### config.mk
export PLATFORM = ihp-sg13g2
export DESIGN_NAME = keccak_round_constants_lfsr
export DESIGN_NICKNAME = d
export VERILOG_FILES = /design/src/rtl/keccak_round_constants_lfsr.sv
export SDC_FILE = /design/constraint.sdc
export NUM_CORES = 1
export LEC_CHECK = 0
export ABC_AREA = 1
export BUFFER_PORTS_ARGS = -buffer_cell sg13g2_buf_4
export CORE_MARGIN = 20
export CORE_UTILIZATION = 52
export DETAILED_ROUTE_END_ITERATION = 16
export GPL_TIMING_DRIVEN = 0
export PLACE_DENSITY = 0.86
export SYNTH_ARGS = -nofsm -noshare
export SYNTH_HDL_FRONTEND = slang
export SYNTH_SLANG_ARGS = --single-unit
### constraint.sdc
create_clock -name clk_i -period 0.86 [get_ports clk_i]
set_input_delay 0.129 -clock clk_i [delete_from_list [all_inputs] [get_ports clk_i]]
set_output_delay 0.129 -clock clk_i [all_outputs]
set_load 0.005 [all_outputs]
### src/rtl/keccak_round_constants_lfsr.sv
// Keccak-f[1600] round-constant generator: produces the compressed 8-bit iota
// constant of each round from the rc(t) LFSR, stepped by a valid/next handshake.
module keccak_round_constants_lfsr #(
    parameter int unsigned NUM_ROUNDS = 24
) (
    input  logic       clk_i,
    input  logic       rst_ni,
    input  logic       start_i,
    input  logic       next_i,
    output logic [7:0] round_constant_signal_out,
    output logic [4:0] round_number_o,
    output logic       valid_o,
    output logic       busy_o,
    output logic       done_o
);

    typedef enum logic [1:0] {
        IDLE,
        GEN,
        VALID
    } state_t;

    localparam logic [4:0] LAST_ROUND = 5'(NUM_ROUNDS - 1);
    localparam logic [7:0] LFSR_SEED  = 8'h01;
    localparam logic [7:0] LFSR_TAPS  = 8'h71;

    state_t     state, state_next;
    logic [7:0] lfsr, lfsr_next, lfsr_stepped;
    logic [2:0] step, step_next, bit_index;
    logic [4:0] round, round_next;
    logic [7:0] work, work_next, work_with_bit;
    logic [7:0] constant_next;
    logic       valid_next, busy_next, done_next;

    // Galois form of x^8+x^6+x^5+x^4+1; R[0] is the rc(t) output bit.
    assign lfsr_stepped = {lfsr[6:0], 1'b0} ^ (lfsr[7] ? LFSR_TAPS : 8'h00);

    // Step j carries RC bit 2^j-1; index 2 of the compressed form is unused.
    assign bit_index = (step < 3'd2) ? step : step + 3'd1;

    always_comb begin
        work_with_bit            = work;
        work_with_bit[bit_index] = lfsr[0];
    end

    always_comb begin
        state_next    = state;
        lfsr_next     = lfsr;
        step_next     = step;
        round_next    = round;
        work_next     = work;
        constant_next = round_constant_signal_out;
        valid_next    = valid_o;
        busy_next     = busy_o;
        done_next     = 1'b0;

        if (start_i) begin
            state_next    = GEN;
            lfsr_next     = LFSR_SEED;
            step_next     = '0;
            round_next    = '0;
            work_next     = '0;
            constant_next = '0;
            valid_next    = 1'b0;
            busy_next     = 1'b1;
        end else begin
            unique case (state)
                IDLE: ;
                GEN: begin
                    work_next = work_with_bit;
                    lfsr_next = lfsr_stepped;
                    step_next = step + 3'd1;
                    if (step == 3'd6) begin
                        state_next    = VALID;
                        constant_next = work_with_bit;
                        valid_next    = 1'b1;
                    end
                end
                VALID: begin
                    if (next_i) begin
                        valid_next    = 1'b0;
                        constant_next = '0;
                        if (round == LAST_ROUND) begin
                            state_next = IDLE;
                            busy_next  = 1'b0;
                            done_next  = 1'b1;
                        end else begin
                            // LFSR keeps running across rounds; only a start reloads it.
                            state_next = GEN;
                            round_next = round + 5'd1;
                            step_next  = '0;
                            work_next  = '0;
                        end
                    end
                end
                default: state_next = IDLE;
            endcase
        end
    end

    always_ff @(posedge clk_i or negedge rst_ni) begin
        if (!rst_ni) begin
            state                     <= IDLE;
            lfsr                      <= LFSR_SEED;
            step                      <= '0;
            round                     <= '0;
            work                      <= '0;
            round_constant_signal_out <= '0;
            valid_o                   <= 1'b0;
            busy_o                    <= 1'b0;
            done_o                    <= 1'b0;
        end else begin
            state                     <= state_next;
            lfsr                      <= lfsr_next;
            step                      <= step_next;
            round                     <= round_next;
            work                      <= work_next;
            round_constant_signal_out <= constant_next;
            valid_o                   <= valid_next;
            busy_o                    <= busy_next;
            done_o                    <= done_next;
        end
    end

    assign round_number_o = round;

endmodule

==> summary.md <==
| Metric | Value |
|---|---|
| Ports | `20` |
| WL final | `7840 um` |
| Max-slew violation count | `0` |
| Worst R2R Path Depth | `7` |
| First-pass GRT wire length | `10400 um` |
| Failing checks | `negative setup slack` |
| Xor and xnor fraction of the mapped netlist area | `1.30%` |
| GRT Overall Usage | `6.55%` |
| Fill cell count | `218` |
| P_leak | `0.136 uW` |
| Sw frac | `23.0%` |
| CP Class | `flip-flop to flip-flop` |
| Die Height | `120 um` |
| Primary FF master, synth | `dfrbpq_1` |
| # Taps | `0` |
| Initial Util | `55.4%` |
| Later-pin clock latency in the skew report | `220 ps` |
| Storage cell area | `1830 um2` |
| Worst slack at placement | `-563 ps` |
| Post-synthesis compound-gate area fraction | `11.2%` |
| Unique masters post-synth | `22` |
| Simple-Gate Fraction of Synth Area | `24.9%` |
| HP Start | `next_i` |
| TNS Setup | `-3760 ps` |
| Final Cycle Share | `123%` |
| Clk sink count | `37` |
| Nets | `300` |
| Worst Clk Skew | `7.39 ps` |
| Pin count of the biggest net entering global routing | `9` |
| Die width | `120 um` |
| Total grt overflow | `0` |
| Top post-synthesis cells by area | `dfrbpq_1, nand2_1, o21ai_1, nand3_1, buf_8` |
| Largest area contributor in the netlist | `dfrbpq_1` |
| Layout area overhead | `37.4%` |
| Comb power frac | `25.9%` |
| Hpwl dp | `4190 um` |
| Share of cells above drive strength 1 | `36.9%` |
| Final number of setup-violating endpoints | `33` |
| CTS max path bufs | `2` |
| Clock share of power | `17.6%` |
| Critical-path maximum fanout | `7` |
| Post-route ant nets | `0` |
| Max-cap violation count | `0` |
| Worst Hold Path EP | `done_o$_DFF_PN0_` |
| Via density per instance | `6.21` |
| Pint | `3760 uW` |
| #FFs+latches synth | `37` |
| ANT cells | `0` |
| Synth top area share | `54.3%` |
| CTS root buffer | `buf_4` |
| # rows | `20` |
| Clock slew at reported path FFs | `50 ps` |
| Req. time, crit path | `950 ps` |
| Status | `finished with violations` |
| Worst path max stage delay | `200 ps` |
| Worst path bufs/invs | `3` |
| H-tree Lvls | `3` |
| Crit path DAT | `1150 ps` |
| Initial antenna violation count | `0` |
| RSZ-0062 raised after global routing | `yes` |
| Area after detailed placement | `3720 um2` |
| WL/cell | `26.0 um` |
| PwrDens | `1070 nW/um2` |
| Area of the multi-input gates | `1350 um2` |
| Residual DRC | `0` |
| Reg-to-reg startpoint | `step[1]$_DFFE_PN0P_` |
| Port Buffer Count | `19` |
| Startpoint types | `flip-flop` |
| Hold-fix buffers at CTS | `0` |
| Final Instance Area | `4590 um2` |
| 1st-iter DRT viols | `146` |
| Setup slack after layout | `-200 ps` |
| DIE AREA | `14400 um2` |
| Synth warn | `1` |
| Final Hold Vio Count | `0` |
| VDD IR max | `8.11 mV` |
| Mean Syn Cell Area | `16.1 um2` |
| Core area | `6020 um2` |
| GP Congestion | `0.475` |
| Register share of total power | `56.6%` |
| Delay-heaviest family, CP | `buffers and inverters` |
| CTS tree | `built` |
| TritonCTS Buffers | `9` |
| Max-fanout violation count | `0` |
| DR pass1 iterations | `4` |
| Post-Syn Instances | `208` |
| Sequential area share after synthesis | `54.3%` |
| Vias in the first global route | `1645` |
| Post-synthesis mux area share | `0%` |
| R2R Setup Slk | `-200 ps` |
| Main combinational cell family by area after synthesis | `simple AND/OR/NAND/NOR gates` |
| NetSw | `1130 uW` |
| Slowest-stage cell, CP | `dfrbpq_2` |
| Cell Area, Synth | `3340 um2` |
| Slew margin rel. | `90.6%` |
| R2R Path End | `work[4]$_DFFE_PN0P_` |
| Crit end category | `flip-flop` |
| Hold Crit Class | `input port to flip-flop` |
| Hold path depth | `2` |
| Total power | `4890 uW` |
| Syn nets | `212` |
| F_max | `943 MHz` |
| Slew @ Worst Pin | `236 ps` |
| Minimum clock period | `1060 ps` |
| Vias | `1869` |
| CP cell instances | `buf_8 -> buf_1 -> buf_1 -> nand2_2 -> nor3_1 -> o21ai_1 -> o21ai_1` |
-- cell type report --
| cell class | instances | area share [%] |
|---|---|---|
| Sequential cell | 37 | 39.9 |
| Multi-Input combinational cell | 141 | 29.4 |
| Timing Repair Buffer | 80 | 22.0 |
| Inverter | 23 | 3.56 |
| Clock inverter | 3 | 0.356 |
| Buffer | 4 | 1.34 |
| Clock buffer | 13 | 3.48 |
-- per-layer routing --
layer / vias up / part of all wire [%] / wire, um / track usage (%)
Metal5: - / 0 / 0 / 0
Metal4: 0 / 6.6 / 517 / 0
Metal3: 87 / 37 / 2930 / 9.50
Metal2: 891 / 56 / 4390 / 17.7
Metal1: 891 / - / - / -
-- flip-flops by register name (all words and copies together) (netlist names) --
| name | count |
|---|---|
| lfsr | 8 |
| round_constant_signal_out | 8 |
| work | 8 |
| round_number_o | 5 |
| step | 3 |
| state | 2 |
| busy_o | 1 |
| done_o | 1 |
| valid_o | 1 |
-- through the flow --
stage	util (%)	hold slack, ps	instances
floorplan	-	226	208
global placement	60.1	270	227
detailed placement	61.7	275	241
CTS	70.1	59.8	285
global route	76.2	63.4	301
finish	76.2	75.4	301
-- power groups by stage --
stage | logic [uW] | clock network [uW] | registers, uW
floorplan | 467 | 0 | 2760
global placement | 738 | 0 | 2770
detailed placement | 792 | 0 | 2780
CTS | 960 | 869 | 2760
global route | 1340 | 926 | 2780
finish | 1260 | 860 | 2770
-- logic make-up after synthesis --
kind of cell	Yosys count
and+or+nand+nor	98
xor gates and xnor gates	3
buffers and inverters	30
AOI/OAI and AO/OA	40
DFF	37
-- placed cells by master, fill, tap and decap left out --
cell type	synthesis	layout
a21oi_1	12	8
a21oi_2	2	6
a22oi_1	1	1
buf_1	2	46
buf_16	0	2
buf_2	0	6
buf_4	0	29
buf_8	5	14
dfrbpq_1	37	28
dfrbpq_2	0	9
inv_1	18	15
inv_2	3	6
inv_4	2	5
nand2_1	40	26
nand2_2	6	20
nand2b_1	2	2
nand2b_2	1	1
nand3_1	21	21
nand3b_1	3	3
nand4_1	1	1
nor2_1	13	7
nor2_2	6	12
nor2b_1	3	2
nor2b_2	0	1
nor3_1	2	2
o21ai_1	25	25
xnor2_1	3	3
-- how the worst max path moves through the flow --
stage | from | slack (ps) | cells past startpoint | endpoint
after floorplan | step[2]$_DFFE_PN0P_ | -20 | 8 | round_constant_signal_out[1]$_DFFE_PN0P_
after global placement | step[0]$_DFFE_PN0P_ | -180 | 7 | round_constant_signal_out[2]$_DFFE_PN0P_
after CTS | step[2]$_DFFE_PN0P_ | -140 | 9 | round_constant_signal_out[0]$_DFFE_PN0P_
final | step[1]$_DFFE_PN0P_ | -200 | 7 | work[4]$_DFFE_PN0P_
after global routing | step[1]$_DFFE_PN0P_ | -260 | 7 | work[4]$_DFFE_PN0P_
after detailed placement | step[1]$_DFFE_PN0P_ | -560 | 10 | round_constant_signal_out[6]$_DFFE_PN0P_
-- synth_stat cells, types with 2 or more instances --
library cell / n
nor2b_1: 3
inv_1: 18
a21oi_1: 12
buf_8: 5
nor3_1: 2
xnor2_1: 3
inv_2: 3
nor2_2: 6
dfrbpq_1: 37
nand3b_1: 3
o21ai_1: 25
nor2_1: 13
nand3_1: 21
inv_4: 2
nand2b_1: 2
nand2_1: 40
buf_1: 2
a21oi_2: 2
nand2_2: 6
-- what timing repair did --
item	4_1_cts	5_1_grt
setup buffers	33	24
setup endpoints to repair	30	37
resized for setup	35	46
pin swaps	12	24
cloned	0	0
No activity file was read; power rests on OpenSTA's default activity.
